The PDK used here is ASAP7 with modified .lib files: the timing, capacitance and power values were changed, while the .lef, .gds and wire RC files are unchanged. All results below are for the modified .lib, and differ from what the original PDK gives.

===== src/rtl/mem_ctrl.sv =====
// mem_ctrl: serialises IF word fetches and MEM 1/2/4-byte loads/stores onto one byte-wide RAM/IO port.
// Optional feature macro MEMCTRL_IO_HOLD_EN: stall IO-region write strobes while io_buffer_full_i is high.
module mem_ctrl #(
  parameter int ADDR_W      = 32,
  parameter int IO_BASE_BIT = 17
) (
  input  logic              clk_in,
  input  logic              rst_in,
  input  logic              rdy_in,
  input  logic              flush_i,
  input  logic              if_req_i,
  input  logic [ADDR_W-1:0] if_addr_i,
  output logic              if_done_o,
  output logic [31:0]       if_inst_o,
  input  logic              mem_req_i,
  input  logic              mem_wr_i,
  input  logic [1:0]        mem_len_i,
  input  logic [ADDR_W-1:0] mem_addr_i,
  input  logic [31:0]       mem_wdata_i,
  output logic              mem_done_o,
  output logic [31:0]       mem_rdata_o,
  output logic              busy_o,
  output logic [ADDR_W-1:0] mem_a_o,
  output logic [7:0]        mem_dout_o,
  output logic              mem_wr_o,
  input  logic [7:0]        mem_din_i,
  input  logic              io_buffer_full_i
);

  typedef enum logic [2:0] {IDLE, IF_RD, MEM_RD, MEM_WR, DONE} state_t;

  state_t            state, state_d;
  logic [2:0]        cnt, cnt_d;      // reads: issue index and (capture index + 1)
  logic [2:0]        nbytes;
  logic [2:0]        req_bytes;
  logic [ADDR_W-1:0] base;
  logic [ADDR_W-1:0] cur_addr, prev_addr;
  logic [31:0]       wdata, cap, cap_next, if_inst, mem_rdata;
  logic [1:0]        lane;
  logic              for_if;
  logic              accept_if, accept_mem, capture, load_out, io_stall;

  assign cur_addr  = base + ADDR_W'(cnt);
  assign prev_addr = cur_addr - ADDR_W'(1);
  assign lane      = cnt[1:0] - 2'd1;

  assign busy_o      = (state != IDLE);
  assign if_inst_o   = if_inst;
  assign mem_rdata_o = mem_rdata;

  always_comb begin
    unique case (mem_len_i)
      2'b00:   req_bytes = 3'd1;
      2'b01:   req_bytes = 3'd2;
      default: req_bytes = 3'd4;
    endcase
  end

  always_comb begin
    cap_next = cap;
    cap_next[{lane, 3'b000} +: 8] = mem_din_i;
  end

`ifdef MEMCTRL_IO_HOLD_EN
  assign io_stall = (cur_addr[IO_BASE_BIT -: 2] == 2'b11) && io_buffer_full_i;
`else
  logic io_full_unused;
  assign io_full_unused = io_buffer_full_i;
  assign io_stall       = 1'b0;
`endif

  always_comb begin
    // NOTE: every signal written here gets a default first, so no path can infer a latch.
    state_d    = state;
    cnt_d      = cnt;
    accept_if  = 1'b0;
    accept_mem = 1'b0;
    capture    = 1'b0;
    load_out   = 1'b0;
    if_done_o  = 1'b0;
    mem_done_o = 1'b0;
    mem_a_o    = '0;
    mem_dout_o = '0;
    mem_wr_o   = 1'b0;
    unique case (state)
      IDLE: begin
        if (rdy_in) begin
          if (mem_req_i) begin
            accept_mem = 1'b1;
            cnt_d      = '0;
            state_d    = mem_wr_i ? MEM_WR : MEM_RD;
          end else if (if_req_i && !flush_i) begin
            accept_if = 1'b1;
            cnt_d     = '0;
            state_d   = IF_RD;
          end
        end
      end
      IF_RD, MEM_RD: begin
        if (!rdy_in) begin
          // Re-present the address whose byte the replayed cycle captures, so mem_din_i is right on resume.
          if (cnt != 3'd0) mem_a_o = prev_addr;
        end else if (state == IF_RD && flush_i) begin
          state_d = IDLE;
        end else begin
          if (cnt < nbytes) mem_a_o = cur_addr;
          capture = (cnt != 3'd0);
          cnt_d   = cnt + 3'd1;
          if (cnt == nbytes) begin
            state_d  = DONE;
            load_out = 1'b1;
          end
        end
      end
      MEM_WR: begin
        mem_a_o    = cur_addr;
        mem_dout_o = wdata[{cnt[1:0], 3'b000} +: 8];
        if (rdy_in && !io_stall) begin
          mem_wr_o = 1'b1;
          cnt_d    = cnt + 3'd1;
          if (cnt == nbytes - 3'd1) state_d = DONE;
        end
      end
      DONE: begin
        if (rdy_in) begin
          if (for_if) if_done_o  = !flush_i;
          else        mem_done_o = 1'b1;
          state_d = IDLE;
        end
      end
      default: state_d = IDLE;
    endcase
  end

  // NOTE: sequential state uses non-blocking assignments so every register samples pre-edge values.
  always_ff @(posedge clk_in or negedge rst_in) begin
    if (!rst_in) begin
      state     <= IDLE;
      cnt       <= '0;
      nbytes    <= '0;
      base      <= '0;
      wdata     <= '0;
      cap       <= '0;
      for_if    <= 1'b0;
      if_inst   <= '0;
      mem_rdata <= '0;
    end else begin
      state <= state_d;
      cnt   <= cnt_d;
      if (accept_mem) begin
        base   <= mem_addr_i;
        wdata  <= mem_wdata_i;
        nbytes <= req_bytes;
        for_if <= 1'b0;
        cap    <= '0;
      end else if (accept_if) begin
        base   <= if_addr_i;
        nbytes <= 3'd4;
        for_if <= 1'b1;
        cap    <= '0;
      end
      if (capture) cap <= cap_next;
      if (load_out) begin
        if (for_if) if_inst   <= cap_next;
        else        mem_rdata <= cap_next;
      end
    end
  end

endmodule

===== config.mk =====
export PLATFORM = asap7
export DESIGN_NAME = mem_ctrl
export DESIGN_NICKNAME = d
export VERILOG_FILES = /design/src/rtl/mem_ctrl.sv
export SDC_FILE = /design/constraint.sdc
export NUM_CORES = 1
export LEC_CHECK = 0
export BUFFER_PORTS_ARGS = -buffer_cell BUFx4_ASAP7_75t_R
export CAP_MARGIN = 10
export CELL_PAD_IN_SITES_DETAIL_PLACEMENT = 1
export CELL_PAD_IN_SITES_GLOBAL_PLACEMENT = 2
export CORE_ASPECT_RATIO = 1.5
export CORE_MARGIN = 3
export CORE_UTILIZATION = 41
export CORNER = WC
export CTS_BUF_LIST = BUFx4_ASAP7_75t_R
export DETAILED_ROUTE_END_ITERATION = 7
export GPL_TIMING_DRIVEN = 0
export MAX_ROUTING_LAYER = M5
export PLACE_DENSITY = 0.89
export SYNTH_ARGS = -nofsm -noshare
export SYNTH_HDL_FRONTEND = slang
export SYNTH_SLANG_ARGS = --single-unit
export WC_NLDM_LIB_FILES = /design/modified/asap7sc7p5t_AO_RVT_SS_nldm_211120.lib /design/modified/asap7sc7p5t_INVBUF_RVT_SS_nldm_220122.lib /design/modified/asap7sc7p5t_OA_RVT_SS_nldm_211120.lib /design/modified/asap7sc7p5t_SIMPLE_RVT_SS_nldm_211120.lib /design/modified/asap7sc7p5t_SEQ_RVT_SS_nldm_220123.lib

===== constraint.sdc =====
# times in ps, capacitances in fF
create_clock -name clk_in -period 1550 [get_ports clk_in]
set_input_delay 155 -clock clk_in [delete_from_list [all_inputs] [get_ports clk_in]]
set_output_delay 155 -clock clk_in [all_outputs]
set_load 5 [all_outputs]

===== asap7_excerpts/config.mk =====
# Excerpt of asap7/config.mk
# A value set with ?= is a default, which the design's own settings replace.
export DONT_USE_CELLS          = *x1p*_ASAP7* *xp*_ASAP7*
export DONT_USE_CELLS          += SDF* ICG*
export PLACE_DENSITY ?= 0.60
export MIN_ROUTING_LAYER       ?= M2
export MIN_CLK_ROUTING_LAYER   ?= M4
export MAX_ROUTING_LAYER       ?= M7

===== asap7_excerpts/tech.lef =====
# Excerpt of asap7/lef/asap7_tech_1x_201209.lef
LAYER M1
  TYPE ROUTING ;
  DIRECTION VERTICAL ;
  PITCH 0.036 ;
  WIDTH 0.018 ;
END M1
LAYER M2
  TYPE ROUTING ;
  DIRECTION HORIZONTAL ;
  WIDTH 0.018 ;
  PITCH 0.045 0.036 ;
END M2
LAYER M3
  TYPE ROUTING ;
  DIRECTION VERTICAL ;
  PITCH 0.036 ;
  WIDTH 0.018 ;
END M3
LAYER M4
  TYPE ROUTING ;
  DIRECTION HORIZONTAL ;
  PITCH 0.048 ;
  WIDTH 0.024 ;
END M4
LAYER M5
  TYPE ROUTING ;
  DIRECTION VERTICAL ;
  PITCH 0.048 ;
  WIDTH 0.024 ;
END M5
LAYER M6
  TYPE ROUTING ;
  DIRECTION HORIZONTAL ;
  PITCH 0.064 ;
  WIDTH 0.032 ;
END M6
LAYER M7
  TYPE ROUTING ;
  DIRECTION VERTICAL ;
  PITCH 0.064 ;
  WIDTH 0.032 ;
  TYPE ROUTING ;
  DIRECTION VERTICAL ;
END M7
# Excerpt of asap7/lef/asap7sc7p5t_28_R_1x_220121a.lef
SITE asap7sc7p5t
  CLASS CORE ;
  SIZE 0.054 BY 0.270 ;
END asap7sc7p5t

===== asap7_excerpts/setRC.tcl =====
# Excerpt of asap7/setRC.tcl
# Resistance in kohm and capacitance in fF, per um of wire. Final timing uses extracted values instead.
set_layer_rc -layer M2 -resistance 4.62311E-02 -capacitance 1.84542E-01
set_layer_rc -layer M3 -resistance 3.63251E-02 -capacitance 1.53955E-01
set_layer_rc -layer M4 -resistance 2.03083E-02 -capacitance 1.89434E-01
set_layer_rc -layer M5 -resistance 1.93005E-02 -capacitance 1.71593E-01
set_layer_rc -layer M6 -resistance 1.18619E-02 -capacitance 1.76146E-01
set_layer_rc -layer M7 -resistance 1.25311E-02 -capacitance 1.47030E-01
set_wire_rc -signal -resistance 3.23151E-02 -capacitance 1.73323E-01
set_wire_rc -clock -resistance 5.13971E-02 -capacitance 1.44549E-01

===== asap7_excerpts/modified/cells.lib =====
/* modified .lib: these are not the original PDK's values */
/* An excerpt, not the whole library; the values are the modified ones that the flow read. It holds,
   for a selection of cell families, the type with the most total area after synthesis of run 1. It
   also covers part of the worst setup path after synthesis of run 1. Delay tables are given for
   some arcs of that path, cut to the rows and columns near its slews and loads. Of an arc's
   conditions, only those that set its delay on the path are kept. The other tables are samples, cut
   to their first index points. Units and nominal conditions, the same in each file, are given once.
   Other cells, attributes and tables are omitted. */
/* /design/modified/asap7sc7p5t_AO_RVT_SS_nldm_211120.lib (modified) */
library (asap7sc7p5t_AO_RVT_SS_nldm_211120) {
  delay_model : table_lookup;
  capacitive_load_unit (1,ff);
  leakage_power_unit : "1pW";
  time_unit : "1ps";
  voltage_unit : "1V";
  nom_voltage : 0.63;
  lu_table_template (delay_template_7x7_x1) {
    variable_1 : input_net_transition;
    variable_2 : total_output_net_capacitance;
  }
  power_lut_template (power_template_7x7_x1) {
    variable_1 : input_transition_time;
    variable_2 : total_output_net_capacitance;
  }
  cell (AO21x1_ASAP7_75t_R) {
    area : 0.08748;
    leakage_power () {
      value : 765.874;
    }
    pin (Y) {
      direction : output;
      function : "(A1 * A2) + (B)";
      internal_power () {
        related_pin : "B";
        when : "(!A1 * !A2)";
        rise_power (power_template_7x7_x1) {
          index_1 ("5, 10, 20");
          index_2 ("0.72, 1.44, 2.88");
          values ( \
            "0.0693566, 0.0716318, 0.0733706", \
            "0.0673476, 0.0697108, 0.0716139", \
            "0.0636538, 0.0657448, 0.0681125" \
          );
        }
      }
    }
    pin (A1) {
      direction : input;
      capacitance : 0.391025;
    }
    pin (A2) {
      direction : input;
      capacitance : 0.401472;
    }
    pin (B) {
      direction : input;
      capacitance : 0.402147;
    }
  }
  cell (AO32x1_ASAP7_75t_R) {
    area : 0.11664;
    pin (Y) {
      direction : output;
      function : "(A1 * A2 * A3) + (B1 * B2)";
      timing () {
        related_pin : "A3";
        timing_sense : positive_unate;
        timing_type : combinational;
        when : "(A1 * A2 * B1 * !B2)";
        cell_fall (delay_template_7x7_x1) {
          index_1 ("10, 20, 40");
          index_2 ("0.72, 1.44");
          values ( \
            "27.1082, 30.2381", \
            "28.603, 31.7249", \
            "31.5674, 34.693" \
          );
        }
      }
    }
    pin (A1) {
      direction : input;
      capacitance : 0.354903;
    }
    pin (A2) {
      direction : input;
      capacitance : 0.290969;
    }
    pin (A3) {
      direction : input;
      capacitance : 0.327677;
    }
    pin (B1) {
      direction : input;
      capacitance : 0.315698;
    }
    pin (B2) {
      direction : input;
      capacitance : 0.283551;
    }
  }
}
/* /design/modified/asap7sc7p5t_INVBUF_RVT_SS_nldm_220122.lib (modified) */
library (asap7sc7p5t_INVBUF_RVT_SS_nldm_211120) {
  lu_table_template (delay_template_7x7_x1) {
    variable_1 : input_net_transition;
    variable_2 : total_output_net_capacitance;
  }
  power_lut_template (power_template_7x7_x1) {
    variable_1 : input_transition_time;
    variable_2 : total_output_net_capacitance;
  }
  cell (BUFx2_ASAP7_75t_R) {
    area : 0.0729;
    leakage_power () {
      value : 1527.58;
    }
    pin (Y) {
      direction : output;
      function : "A";
      internal_power () {
        related_pin : "A";
        rise_power (power_template_7x7_x1) {
          index_1 ("5, 10, 20");
          index_2 ("1.44, 2.88, 5.76");
          values ( \
            "0.130087, 0.136012, 0.140649", \
            "0.128289, 0.134016, 0.138702", \
            "0.124332, 0.129185, 0.134132" \
          );
        }
      }
    }
    pin (A) {
      direction : input;
      capacitance : 0.440655;
    }
  }
  cell (BUFx3_ASAP7_75t_R) {
    area : 0.08748;
    pin (Y) {
      direction : output;
      function : "A";
      timing () {
        related_pin : "A";
        timing_sense : positive_unate;
        timing_type : combinational;
        cell_fall (delay_template_7x7_x1) {
          index_1 ("5, 10");
          index_2 ("2.88, 5.76, 11.52");
          values ( \
            "19.1679, 23.0191, 29.7986", \
            "20.2766, 24.112, 30.9068" \
          );
        }
      }
    }
    pin (A) {
      direction : input;
      capacitance : 0.511305;
    }
  }
  cell (INVx1_ASAP7_75t_R) {
    area : 0.04374;
    leakage_power () {
      value : 367.722;
    }
    pin (Y) {
      direction : output;
      function : "!A";
      timing () {
        related_pin : "A";
        timing_sense : negative_unate;
        timing_type : combinational;
        cell_rise (delay_template_7x7_x1) {
          index_1 ("5, 10, 20");
          index_2 ("0.72, 1.44, 2.88");
          values ( \
            "5.7629, 8.48151, 13.8496", \
            "6.78919, 9.52656, 14.9008", \
            "8.8218, 11.6167, 17.003" \
          );
        }
      }
    }
    pin (A) {
      direction : input;
      capacitance : 0.567191;
    }
  }
}
/* /design/modified/asap7sc7p5t_OA_RVT_SS_nldm_211120.lib (modified) */
library (asap7sc7p5t_OA_RVT_SS_nldm_211120) {
  lu_table_template (delay_template_7x7_x1) {
    variable_1 : input_net_transition;
    variable_2 : total_output_net_capacitance;
  }
  cell (OA21x2_ASAP7_75t_R) {
    area : 0.10206;
    leakage_power () {
      value : 1397.58;
    }
    pin (Y) {
      direction : output;
      function : "(A1 * B) + (A2 * B)";
      timing () {
        related_pin : "A1";
        timing_sense : positive_unate;
        timing_type : combinational;
        cell_rise (delay_template_7x7_x1) {
          index_1 ("5, 10, 20");
          index_2 ("1.44, 2.88, 5.76");
          values ( \
            "17.2125, 20.5197, 26.2922", \
            "18.0852, 21.397, 27.1713", \
            "20.053, 23.349, 29.1277" \
          );
        }
      }
    }
    pin (A1) {
      direction : input;
      capacitance : 0.389884;
    }
    pin (A2) {
      direction : input;
      capacitance : 0.412622;
    }
    pin (B) {
      direction : input;
      capacitance : 0.404022;
    }
  }
}
/* /design/modified/asap7sc7p5t_SIMPLE_RVT_SS_nldm_211120.lib (modified) */
library (asap7sc7p5t_SIMPLE_RVT_SS_nldm_211120) {
  lu_table_template (delay_template_7x7_x1) {
    variable_1 : input_net_transition;
    variable_2 : total_output_net_capacitance;
  }
  cell (AND2x2_ASAP7_75t_R) {
    area : 0.08748;
    leakage_power () {
      value : 1919.69;
    }
    pin (Y) {
      direction : output;
      function : "(A * B)";
      timing () {
        related_pin : "A";
        timing_sense : positive_unate;
        timing_type : combinational;
        cell_rise (delay_template_7x7_x1) {
          index_1 ("5, 10, 20");
          index_2 ("1.44, 2.88");
          values ( \
            "15.2991, 18.3667", \
            "16.07, 19.1361", \
            "17.4863, 20.5429" \
          );
        }
      }
    }
    pin (A) {
      direction : input;
      capacitance : 0.357997;
    }
    pin (B) {
      direction : input;
      capacitance : 0.39231;
    }
  }
  cell (MAJx2_ASAP7_75t_R) {
    area : 0.13122;
    leakage_power () {
      value : 1264.61;
    }
    pin (Y) {
      direction : output;
      function : "(A * B) + (A * C) + (B * C)";
      timing () {
        related_pin : "C";
        timing_sense : positive_unate;
        timing_type : combinational;
        when : "(!A * B)";
        cell_fall (delay_template_7x7_x1) {
          index_1 ("20, 40");
          index_2 ("1.44, 2.88, 5.76");
          values ( \
            "23.7012, 26.5307, 31.1531", \
            "26.4743, 29.2988, 33.9064" \
          );
        }
      }
    }
    pin (A) {
      direction : input;
      capacitance : 0.46138;
    }
    pin (B) {
      direction : input;
      capacitance : 0.868371;
    }
    pin (C) {
      direction : input;
      capacitance : 0.732575;
    }
  }
  cell (NAND2x1_ASAP7_75t_R) {
    area : 0.08748;
    leakage_power () {
      value : 571.144;
    }
    pin (Y) {
      direction : output;
      function : "(!A) + (!B)";
      timing () {
        related_pin : "A";
        timing_sense : negative_unate;
        timing_type : combinational;
        cell_rise (delay_template_7x7_x1) {
          index_1 ("5, 10");
          index_2 ("0.72, 1.44");
          values ( \
            "14.1904, 18.69", \
            "15.7491, 20.2874" \
          );
        }
      }
    }
    pin (A) {
      direction : input;
      capacitance : 0.675176;
    }
    pin (B) {
      direction : input;
      capacitance : 0.674844;
    }
  }
  cell (NOR2x1_ASAP7_75t_R) {
    area : 0.08748;
    leakage_power () {
      value : 906.195;
    }
    pin (Y) {
      direction : output;
      function : "(!A * !B)";
      timing () {
        related_pin : "B";
        timing_sense : negative_unate;
        timing_type : combinational;
        cell_rise (delay_template_7x7_x1) {
          index_1 ("5, 10, 20, 40");
          index_2 ("0.72, 1.44, 2.88");
          values ( \
            "6.46012, 8.97513, 13.8684", \
            "7.15267, 9.67897, 14.6115", \
            "8.75231, 11.261, 16.2292", \
            "10.8614, 14.2368, 19.589" \
          );
        }
      }
    }
    pin (A) {
      direction : input;
      capacitance : 0.949607;
    }
    pin (B) {
      direction : input;
      capacitance : 0.965211;
    }
  }
  cell (OR3x1_ASAP7_75t_R) {
    area : 0.08748;
    leakage_power () {
      value : 817.183;
    }
    pin (Y) {
      direction : output;
      function : "(A) + (B) + (C)";
    }
    pin (A) {
      direction : input;
      capacitance : 0.483278;
    }
    pin (B) {
      direction : input;
      capacitance : 0.449595;
    }
    pin (C) {
      direction : input;
      capacitance : 0.450053;
    }
  }
  cell (OR5x1_ASAP7_75t_R) {
    area : 0.11664;
    pin (Y) {
      direction : output;
      function : "(A) + (B) + (C) + (D) + (E)";
      timing () {
        related_pin : "D";
        timing_sense : positive_unate;
        timing_type : combinational;
        cell_fall (delay_template_7x7_x1) {
          index_1 ("20, 40");
          index_2 ("0.72, 1.44");
          values ( \
            "55.9185, 61.3741", \
            "58.4531, 63.9043" \
          );
        }
      }
    }
    pin (A) {
      direction : input;
      capacitance : 0.425091;
    }
    pin (B) {
      direction : input;
      capacitance : 0.38257;
    }
    pin (C) {
      direction : input;
      capacitance : 0.381211;
    }
    pin (D) {
      direction : input;
      capacitance : 0.382337;
    }
    pin (E) {
      direction : input;
      capacitance : 0.41507;
    }
  }
  cell (TIEHIx1_ASAP7_75t_R) {
    area : 0.04374;
    leakage_power () {
      value : 0.801249;
    }
    pin (H) {
      direction : output;
      function : "1";
    }
  }
  cell (XNOR2x1_ASAP7_75t_R) {
    area : 0.17496;
    pin (Y) {
      direction : output;
      function : "(A * B) + (!A * !B)";
      timing () {
        related_pin : "B";
        timing_sense : positive_unate;
        timing_type : combinational;
        when : "A";
        cell_fall (delay_template_7x7_x1) {
          index_1 ("20, 40, 80");
          index_2 ("0.72, 1.44, 2.88");
          values ( \
            "27.908, 31.2924, 37.4298", \
            "33.9082, 37.2611, 43.4001", \
            "42.4431, 45.8808, 52.1887" \
          );
        }
      }
    }
    pin (A) {
      direction : input;
      capacitance : 1.10055;
    }
    pin (B) {
      direction : input;
      capacitance : 1.10752;
    }
  }
  cell (XNOR2x2_ASAP7_75t_R) {
    area : 0.16038;
    leakage_power () {
      value : 1607.18;
    }
    pin (Y) {
      direction : output;
      function : "(A * B) + (!A * !B)";
    }
    pin (A) {
      direction : input;
      capacitance : 0.712731;
    }
    pin (B) {
      direction : input;
      capacitance : 0.678445;
    }
  }
}
/* /design/modified/asap7sc7p5t_SEQ_RVT_SS_nldm_220123.lib (modified) */
library (asap7sc7p5t_SEQ_RVT_SS_nldm_220123) {
  lu_table_template (delay_template_7x7) {
    variable_1 : input_net_transition;
    variable_2 : total_output_net_capacitance;
  }
  power_lut_template (passive_power_template_7x1) {
    variable_1 : input_transition_time;
  }
  cell (DFFASRHQNx1_ASAP7_75t_R) {
    area : 0.37908;
    leakage_power () {
      value : 3083.38;
    }
    pin (QN) {
      direction : output;
      function : "IQN";
      timing () {
        related_pin : "CLK";
        timing_sense : non_unate;
        timing_type : rising_edge;
        cell_fall (delay_template_7x7) {
          index_1 ("5, 10, 20");
          index_2 ("2.88, 5.76, 11.52");
          values ( \
            "77.9205, 93.333, 117.833", \
            "79.3125, 94.7145, 119.241", \
            "82.0748, 97.4835, 121.995" \
          );
        }
      }
    }
    pin (CLK) {
      direction : input;
      capacitance : 0.316807;
      internal_power () {
        when : "(!D * !RESETN * !SETN * !QN)";
        rise_power (passive_power_template_7x1) {
          index_1 ("5, 10");
          values ( \
            "0.171937, 0.170664" \
          );
        }
      }
    }
    pin (D) {
      direction : input;
      capacitance : 0.385302;
    }
    pin (RESETN) {
      direction : input;
      capacitance : 0.513938;
    }
    pin (SETN) {
      direction : input;
      capacitance : 0.749279;
    }
    ff (IQN,IQNN) {
      clear : "!SETN";
      clocked_on : "CLK";
      next_state : "!D";
      preset : "!RESETN";
    }
  }
}

# results with the modified .lib
# Use of the excerpt's cells after synthesis of run 1
# synth_cell_usage
cell	count	area_um2
DFFASRHQNx1	170	64.444
BUFx2	275	20.048
AO21x1	197	17.234
OA21x2	122	12.451
AND2x2	84	7.348
INVx1	148	6.474
AO32x1	50	5.832
NAND2x1	63	5.511
XNOR2x2	23	3.689
NOR2x1	41	3.587
OR3x1	31	2.712
OR5x1	13	1.516
BUFx3	5	0.437
XNOR2x1	2	0.350
MAJx2	2	0.262
TIEHIx1	1	0.044
other types (24)	203	24.261
all cells	1430	176.199

# Cell delays on the worst setup path before layout of run 1
# Ideal clock, no wire load.
# synth_path_start
path_type	reg-to-output
launch_clk_at_ps	0.0
# synth_path_arcs
cell	pins	edges	input_slew_ps	output_load_fF	cell_delay_ps	out_arrival_ps
DFFASRHQNx1	CLK -> QN	rise -> fall	0.0	3.42	79.4	79.4
BUFx2	A -> Y	fall -> fall	48.9	4.81	35.7	115.1
BUFx2	A -> Y	fall -> fall	21.5	3.60	27.3	142.4
NOR2x1	B -> Y	fall -> rise	17.2	1.15	9.8	152.3
FAx1	CI -> CON	rise -> fall	14.9	1.34	15.0	167.3
MAJx2	C -> Y	fall -> fall	23.7	0.44	22.2	189.5
BUFx2	A -> Y	fall -> fall	7.5	6.48	29.1	218.7
OR3x1	A -> Y	fall -> fall	26.5	2.74	45.2	263.8
OR5x1	D -> Y	fall -> fall	29.7	1.32	61.7	325.5
XOR2x2	B -> Y	fall -> fall	25.3	2.34	43.7	369.2
OR4x1	B -> Y	fall -> fall	21.1	2.61	54.7	423.9
OR5x1	C -> Y	fall -> fall	32.0	1.11	58.5	482.4
XNOR2x1	B -> Y	fall -> fall	23.5	0.32	27.1	509.5
AO32x1	A3 -> Y	fall -> fall	12.8	0.51	26.6	536.1
BUFx3	A -> Y	fall -> fall	9.8	5.00	23.1	559.2
# synth_capture
arrival_time_ps	559.2
required_time_ps	1395.0
slack_ps	835.8

# results with the modified .lib
==> results of run 1 <==
==> critical path, delay by kind of cell (launching register included) <==
kind	cells	cell delay (ps)
flip-flops	1	93
adder cells (fa/ha/maj)	2	39
buffers and inverters	5	156
AO/OA/AOI/OAI	1	28
XOR/XNOR	2	75
AND/OR/NAND/NOR	5	252
==> layer usage <==
metal,routed length (µm),share of wire (%),global-route usage [%],vias to the layer above
M4,448,8.8,3.27,128
M7,0,0,-,-
M2,1770,35,15.9,7457
M3,2640,52,18.5,643
M5,213,4.2,2.63,0
M1,-,-,-,5306
M6,0,0,-,0
==> final cells by class <==
type / instances / share of cell area, %
multi-input combinational: 829 / 39.2
sequential: 170 / 29.9
timing repair buffer: 221 / 10.8
buffer: 282 / 9.65
tie: 170 / 3.45
inverter: 148 / 3.01
tap: 186 / 2.52
clock buffer: 19 / 0.901
clock inverter: 13 / 0.521
==> placed cells by master (no fill, tap or decap), types with 17 or more instances in the layout <==
cell type and count:
BUFx2 275, BUFx4 238, AO21x1 197, DFFASRHQNx1 170, TIEHIx1 170, INVx1 148, OA21x2 122, AND2x2 84
NAND2x1 63, AO32x1 50, NOR2x1 41, AND3x1 38, OR3x1 31, OA211x2 27, OR2x2 26, XNOR2x2 23
OR4x1 19, XOR2x2 17
==> power groups by stage <==
stage               clock network (µW)  logic (µW)  registers, µW
detailed placement                   0         496            156
global route                      55.2         518            157
floorplan                            0         381            151
CTS                               52.4         497            155
finish                            51.0         492            154
global placement                     0         490            155
==> registers in the layout (all words and copies together) (netlist names) <==
register / cells
state: 3
cap: 32
base: 32
cnt: 3
for_if: 1
wdata: 32
nbytes: 3
mem_rdata_o: 32
if_inst_o: 32
==> per-stage QoR <==
stage	total power, µW	setup WS [ps]	util [%]	instances
2_1_floorplan	532	836	-	1599
3_3_place_gp	646	759	49.8	2004
3_5_place_dp	652	754	50.0	2006
4_1_cts	704	668	50.7	2038
5_1_grt	730	647	50.7	2038
6_report	697	672	50.7	2038
==> final timing paths <==
kind | end | slack (ps) | start | depth (start not counted)
max | mem_a_o[25] | 672 | cnt[0]$_DFFE_PN0P_ | 15
min | nbytes[2]$_DFFE_PN0P_ | 65 | nbytes[2]$_DFFE_PN0P_ | 1
max reg2reg | base[28]$_DFFE_PN0P_ | 1165 | state[0]$_DFFE_PN0P_ | 9
min reg2reg | nbytes[2]$_DFFE_PN0P_ | 65 | nbytes[2]$_DFFE_PN0P_ | 1
max in group asynchronous | base[28]$_DFFE_PN0P_ | 1308 | rst_in | 3
min in group asynchronous | if_inst_o[15]$_DFFE_PN0P_ | 92 | rst_in | 1
==> cells by family after synthesis <==
family | after synthesis | synth area share, %
flops | 170 | 36.6
other cells | 1 | 0.0248
simple gates | 344 | 18.3
buf+inv | 430 | 15.5
fa+ha+maj | 3 | 0.265
xor+xnor | 42 | 3.84
compound gates | 440 | 25.6
==> results.md, run 1 <==
* Status: finished, final reports clean
* IO Count at 222
* Mapped Area at between 150 and 200 µm²
* Switching Share at 42.0%
* Fmax at 1.14 GHz
* Pwr dens at around 3200 nW/µm²
* Pint at about 400 µW
* Crit share post-route at roughly 57%
* Skew final at between 5 and 6 ps
* GRT Overall Usage at between 10% and 20%
* Synth cell count leaders: 275 x BUFx2, 197 x AO21x1, 170 x DFFASRHQNx1
* Largest net degree at the start of global routing at 67
* Initial Util at between 40% and 50%
* DR iter-0 viols at ~200
* Core Rows at slightly above 90
* Synthesis warning total at 1
* Synth top area cells: DFFASRHQNx1 37%, BUFx2 11%, AO21x1 9.8%, OA21x2 7.1%, AND2x2 4.2%
* Hold Vio Cnt, Final at 0
* Sequential area share after synthesis at 36.6%
* CTS max path bufs at 2
* Syn Area/Cell at around 0.12 µm²
* Die Span X at 22.9 µm
* Critical Path Fanout Max at 10
* Worst path max stage delay at ~93 ps
* Synth Instances at 1430
* Placed Area at between 200 and 250 µm²
* CP arrival at ~720 ps
* Ant diodes at 0
* Clock Root Buffer: BUFx4
* Post-synthesis register bit count at 170
* # fillers at between 3000 and 4000
* Leak at between 1.5 and 2 µW
* Most frequent cell after synthesis: BUFx2
* Via density at between 6 and 7
* Clock Power Share at approximately 7.3%
* Tightest Hold Check Type: reg2reg
* Share of cells above drive strength 1 at between 40% and 50%
* Final instance area at 215 µm²
* Vias in the first global route at around 13000
* Yosys top cell by area: DFFASRHQNx1
* Yosys cell types at 40
* Crit path cell chain: BUFx2, BUFx2, NOR2x1, FAx1, MAJx2, BUFx2, OR3x1, OR5x1, XOR2x2, OR4x1, OR5x1, XNOR2x1, AO32x1, BUFx3, BUFx4
* Register area at around 64 µm²
* Clk sinks at 170
* Die area at roughly 720 µm²
* Wirelength per Cell at around 2.5 µm
* FFs w/ async S/R, synth at 100%
* Worst rel slew slack at between 60% and 70%
* Setup-failing EPs final at 0
* Seq pwr share at approximately 22%
* Slew Limit Fails at 0
* Crit path launch type: flop
* H-tree Lvls at 4
* RSZ-0062 raised after global routing: false
* Final #Nets at around 2000
* Critical Path RT at 1395 ps
* CTS tree: built
* Most frequent CP cell: BUFx2
* Min cycle time layout at between 800 and 900 ps
* Post-CTS Hold Buffers at 0
* Final wirelength at around 5100 µm
* Worst slew pin tran at 110 ps
* Logic pwr share at roughly 71%
* Routed Antenna Nets at 0
* TNS Setup at 0 ps
* Total congestion overflow at 0
* Drt first pass iters at 4
* Most used DFF post-synth: DFFASRHQNx1
* Num CTS Buffers at 17
* Area of the multi-input gates at 84.5 µm²
* Post-CTS sizing at 0
* Later-pin clock latency in the skew report at 73 ps
* Syn-to-layout area delta at 22.2%
* Worst Hold Margin at 65.2 ps
* Post-CTS Setup Bufs at 0
* Critical path's slowest cell: DFFASRHQNx1
* Vias at roughly 14000
* Max Cap Violations at 0
* Clk pin slew, worst setup/hold paths at roughly 26 ps
* Global-route wire length before repair at ~7600 µm
* Drt drc at 0
* Number of port buffers at 219
* Die height at 31.4 µm
* Total core area at between 400 and 500 µm²
* P_sw at slightly below 300 µW
* Post-DP HPWL at 4270 µm
* Crit Path Category: reg2out
* Max rail drop VDD at between 700 and 800 µV
* Synth top area share at about 37%
* Crit. End Element: output pin
* Routability cong. at ~0.66
(Power assumes the default switching activity.)
==> run 2: changes to the inputs <==
--- a/config.mk
+++ b/config.mk
@@ -5,19 +5,20 @@
 export SDC_FILE = /design/constraint.sdc
 export NUM_CORES = 1
 export LEC_CHECK = 0
+export ABC_AREA = 1
 export BUFFER_PORTS_ARGS = -buffer_cell BUFx4_ASAP7_75t_R
 export CAP_MARGIN = 10
 export CELL_PAD_IN_SITES_DETAIL_PLACEMENT = 1
 export CELL_PAD_IN_SITES_GLOBAL_PLACEMENT = 2
 export CORE_ASPECT_RATIO = 1.5
 export CORE_MARGIN = 3
-export CORE_UTILIZATION = 41
+export CORE_UTILIZATION = 38
 export CORNER = WC
 export CTS_BUF_LIST = BUFx4_ASAP7_75t_R
 export DETAILED_ROUTE_END_ITERATION = 7
 export GPL_TIMING_DRIVEN = 0
 export MAX_ROUTING_LAYER = M5
-export PLACE_DENSITY = 0.89
+export PLACE_DENSITY = 0.84
 export SYNTH_ARGS = -nofsm -noshare
 export SYNTH_HDL_FRONTEND = slang
 export SYNTH_SLANG_ARGS = --single-unit
==> constraint.sdc (replaced) <==
# times in ps, capacitances in fF
create_clock -name clk_in -period 850 [get_ports clk_in]
set_input_delay 85 -clock clk_in [delete_from_list [all_inputs] [get_ports clk_in]]
set_output_delay 85 -clock clk_in [all_outputs]
set_load 5 [all_outputs]
# results with the modified .lib
==> results.md, run 2 <==
* Synth top area share at 37.1% (+0.51 points)
* Critical path's slowest cell: DFFASRHQNx1
* Vias at 13021 (-3.8%)
* WP buf/inv at 4 (-1)
* Final wirelength at 5220 µm (+2.9%)
* Worst rel slew slack at 57.6% (-7.9 points)
* Final #Nets at 1944 (-0.51%)
* Die area at 755 µm² (+4.9%)
* Hold Vio Cnt, Final at 0 (unchanged)
* Most frequent CP cell: OAI21x1
* Total core area at 451 µm² (+6.2%)
* Worst reg-to-reg path cell count at 12 (+3)
* Die height at 32.2 µm (+2.6%)
* Syn-to-layout area delta at 22.5%
* IO Count at 222 (unchanged)
* Synthesis warning total at 1 (unchanged)
* Syn Area/Cell at 0.122 µm² (-0.68%)
* Delay-heaviest family, CP: simple AND/OR/NAND/NOR gates
* Drt drc at 0 (unchanged)
* Ant diodes at 0 (unchanged)
* Commonest non-fill, non-tap cell in the layout: BUFx4
* Worst path max stage delay at 69 ps (-24 ps)
* Slew Limit Fails at 0 (unchanged)
* CTS max path bufs at 2 (unchanged)
* GRT Overall Usage at 10.7% (-0.16 points)
* Worst slew pin tran at 136 ps (+25.4 ps)
* Drt first pass iters at 4 (unchanged)
* RSZ-0062 raised after global routing: false
* DR iter-0 viols at 206 (+5.1%)
* Most frequent cells in the layout: 238 x BUFx4, 217 x NOR2x1, 217 x BUFx2
* Final core occ at 47.2% (-3.5 points)
* Placed Cells at 2002 (-0.20%)
* H-tree Lvls at 4 (unchanged)
* Crit share post-route at slightly below 70%
* Placed Area at 210 µm² (-1.1%)
* CP arrival at 490 ps (-233 ps)
* Initial Util at 38.6% (-3.0 points)
* TNS Setup at 0 ps (unchanged)
* Post-CTS Setup Bufs at 0 (unchanged)
* Skew final at 5.47 ps (-0.431 ps)
* Setup-failing EPs final at 0 (unchanged)
* Clk pin slew, worst setup/hold paths at 25 ps (about the same)
* Fmax at 1.74 GHz
* Seq pwr share at 25.3% (+3.2 points)
* FFs w/ async S/R, synth at 100% (unchanged)
* Mapped Area at 174 µm² (-1.4%)
* Leak at 1.66 µW (-4.4%)
* Final instance area at 213 µm² (-1.1%)
* Max Cap Violations at 0 (unchanged)
* Core Rows at 96 (+3.2%)
* Wirelength per Cell at 2.57 µm (+3.1%)
* Min cycle time layout at roughly 570 ps
* Pwr dens at 5850 nW/µm² (+81%)
* Most used DFF post-synth: DFFASRHQNx1
* Routability cong. at 0.595 (-10%)
* Die Span X at 23.5 µm (+2.3%)
* Post-synthesis register bit count at 170 (unchanged)
* Tightest Hold Check Type: in2async
* Clock Power Share at 7.3% (about the same)
* Yosys top cell by area: DFFASRHQNx1
* Via density at 6.40 (-3.6%)
* Stages on worst setup path at 16 (+1)
* Largest net degree at the start of global routing at 63 (-6.0%)
* Yosys cell types at 35 (-13%)
* Total congestion overflow at 0 (unchanged)
* Synth cell count leaders: 217 x BUFx2, 217 x NOR2x1, 194 x INVx1
* Critical Path Fanout Max at 6 (-4)
* Share of cells above drive strength 1 at 34.7% (-11 points)
* Clock Root Buffer: BUFx4
* Post-DP HPWL at 4370 µm (+2.3%)
* Post-CTS sizing at 0 (unchanged)
* Critical Path RT at 765 ps (-630 ps)
* Routed Antenna Nets at 0 (unchanged)
* Max rail drop VDD at 1470 µV (+100%)
* Number of port buffers at 219 (unchanged)
* Status: finished, final reports clean
* Vias in the first global route at 12897 (-0.016%)
* CTS tree: built
* Synth Instances at 1420 (-0.70%)
* Crit Path Category: reg2out
* Num CTS Buffers at 17 (unchanged)
* Total Power at 1250 µW (+79%)
* Synth top area cells: DFFASRHQNx1 37%, NOR2x1 11%, AO21x1 9.7%, BUFx2 9.1%, INVx1 4.9%
* P_sw at 565 µW (+93%)
* Global-route wire length before repair at 7710 µm (+1.7%)
* Logic pwr share at 67.4% (-3.2 points)
* Post-CTS Hold Buffers at 0 (unchanged)
* Sequential area share after synthesis at 37.1% (+0.51 points)
* Later-pin clock latency in the skew report at 71 ps (-2 ps)
* Clk sinks at 170 (unchanged)
* Switching Share at 45.4% (+3.4 points)
* Crit. End Element: output pin
* Crit path launch type: flop
* Pint at 679 µW (+68%)
* Crit path cell chain: BUFx6f, INVx1, FAx1, OAI21x1, AOI21x1, OAI21x1, NOR2x2, AND3x1, NAND2x1, NOR2x1, AND2x2, AND3x1, INVx1, AOI21x1, OAI21x1, BUFx4
* Finished Layout Cells at 2034 (-0.20%)
==> run 2: cell types whose count changed in the layout (fill, tap and decap cells not counted), moves of 29 or more <==
| cell | delta |
|---|---|
| AOI21x1 | +53 |
| OA21x2 | -111 |
| AO22x1 | +32 |
| NAND2x1 | -53 |
| NOR2x1 | +176 |
| INVx1 | +48 |
| OAI21x1 | +39 |
| AO32x1 | -45 |
| BUFx2 | -58 |
| OA22x2 | +39 |
| OR3x1 | -29 |
==> run 2: path summary, 6_finish.rpt <==
| check | startpoint | end | slack, ps |
|---|---|---|---|
| setup / recovery | cnt[1]$_DFFE_PN0P_ | mem_a_o[26] | 275 |
| hold / removal | rst_in | base[7]$_DFFE_PN0P_ | 20 |
| setup reg to reg | state[1]$_DFFE_PN0P_ | if_inst_o[15]$_DFFE_PN0P_ | 465 |
| hold reg to reg | base[0]$_DFFE_PN0P_ | base[0]$_DFFE_PN0P_ | 68 |
| max in group asynchronous | rst_in | wdata[18]$_DFFE_PN0P_ | 673 |
| min in group clk_in | mem_addr_i[8] | base[8]$_DFFE_PN0P_ | 30 |
==> run 2: through the flow <==
stage	setup WS, ps	hold WS, ps
floorplan	429	62.7
global placement	354	68.4
detailed placement	351	69.7
CTS	270	21.1
global route	250	15.3
finish	275	19.7
==> run 2: cell families (layout without fill, tap and decap cells) <==
logic type      count (synthesis)  after routing  share of synthesized area [%]
buf+inv                       428            681                           15.3
compound gates                417            417                           26.0
simple gates                  391            391                           20.4
flops                         170            170                           37.1
xor+xnor                       10             10                          0.931
fa+ha+maj                       3              3                          0.268
other cells                     1            170                         0.0252
==> run 2: worst reg2reg max path: stages (launching register included) <==
cell and delay (ps):
DFFASRHQNx1 86, NAND2x1 31, AND2x2 21, INVx1 8, AO21x1 19, BUFx3 24, INVx1 32, AND2x2 24
AND3x1 21, BUFx6f 23, BUFx2 36, AO21x1 24, BUFx2 16
==> run 2: cell type report <==
| type | instances | area (µm²) |
|---|---|---|
| clock inverters | 13 | 0.962 |
| well taps | 192 | 5.60 |
| tie cells | 170 | 7.44 |
| flip-flops and latches | 170 | 64.4 |
| multi-input cells | 821 | 82.8 |
| fillers | 3162 | 238 |
| clock buffers | 19 | 1.94 |
| repair buffers | 221 | 23.2 |
| plain buffers | 233 | 18.0 |
| inverters | 195 | 8.54 |
==> run 2: routing by layer <==
metal | GRT usage, % | wire length [µm] | share of wire [%] | vias up
M3 | 18.9 | 2790 | 53 | 509
M6 | - | 0 | 0 | 0
M7 | - | 0 | 0 | -
M5 | 3.17 | 313 | 6.0 | 0
M2 | 14.9 | 1750 | 33 | 7249
M4 | 2.72 | 374 | 7.2 | 167
M1 | - | - | - | 5096
==> run 2: power by group through the flow <==
stage | combinational (µW) | sequential (µW) | clock, µW
2_1_floorplan | 642 | 307 | 0
3_3_place_gp | 841 | 316 | 0
3_5_place_dp | 849 | 318 | 0
4_1_cts | 853 | 315 | 92.9
5_1_grt | 891 | 321 | 98.0
6_report | 840 | 315 | 90.6
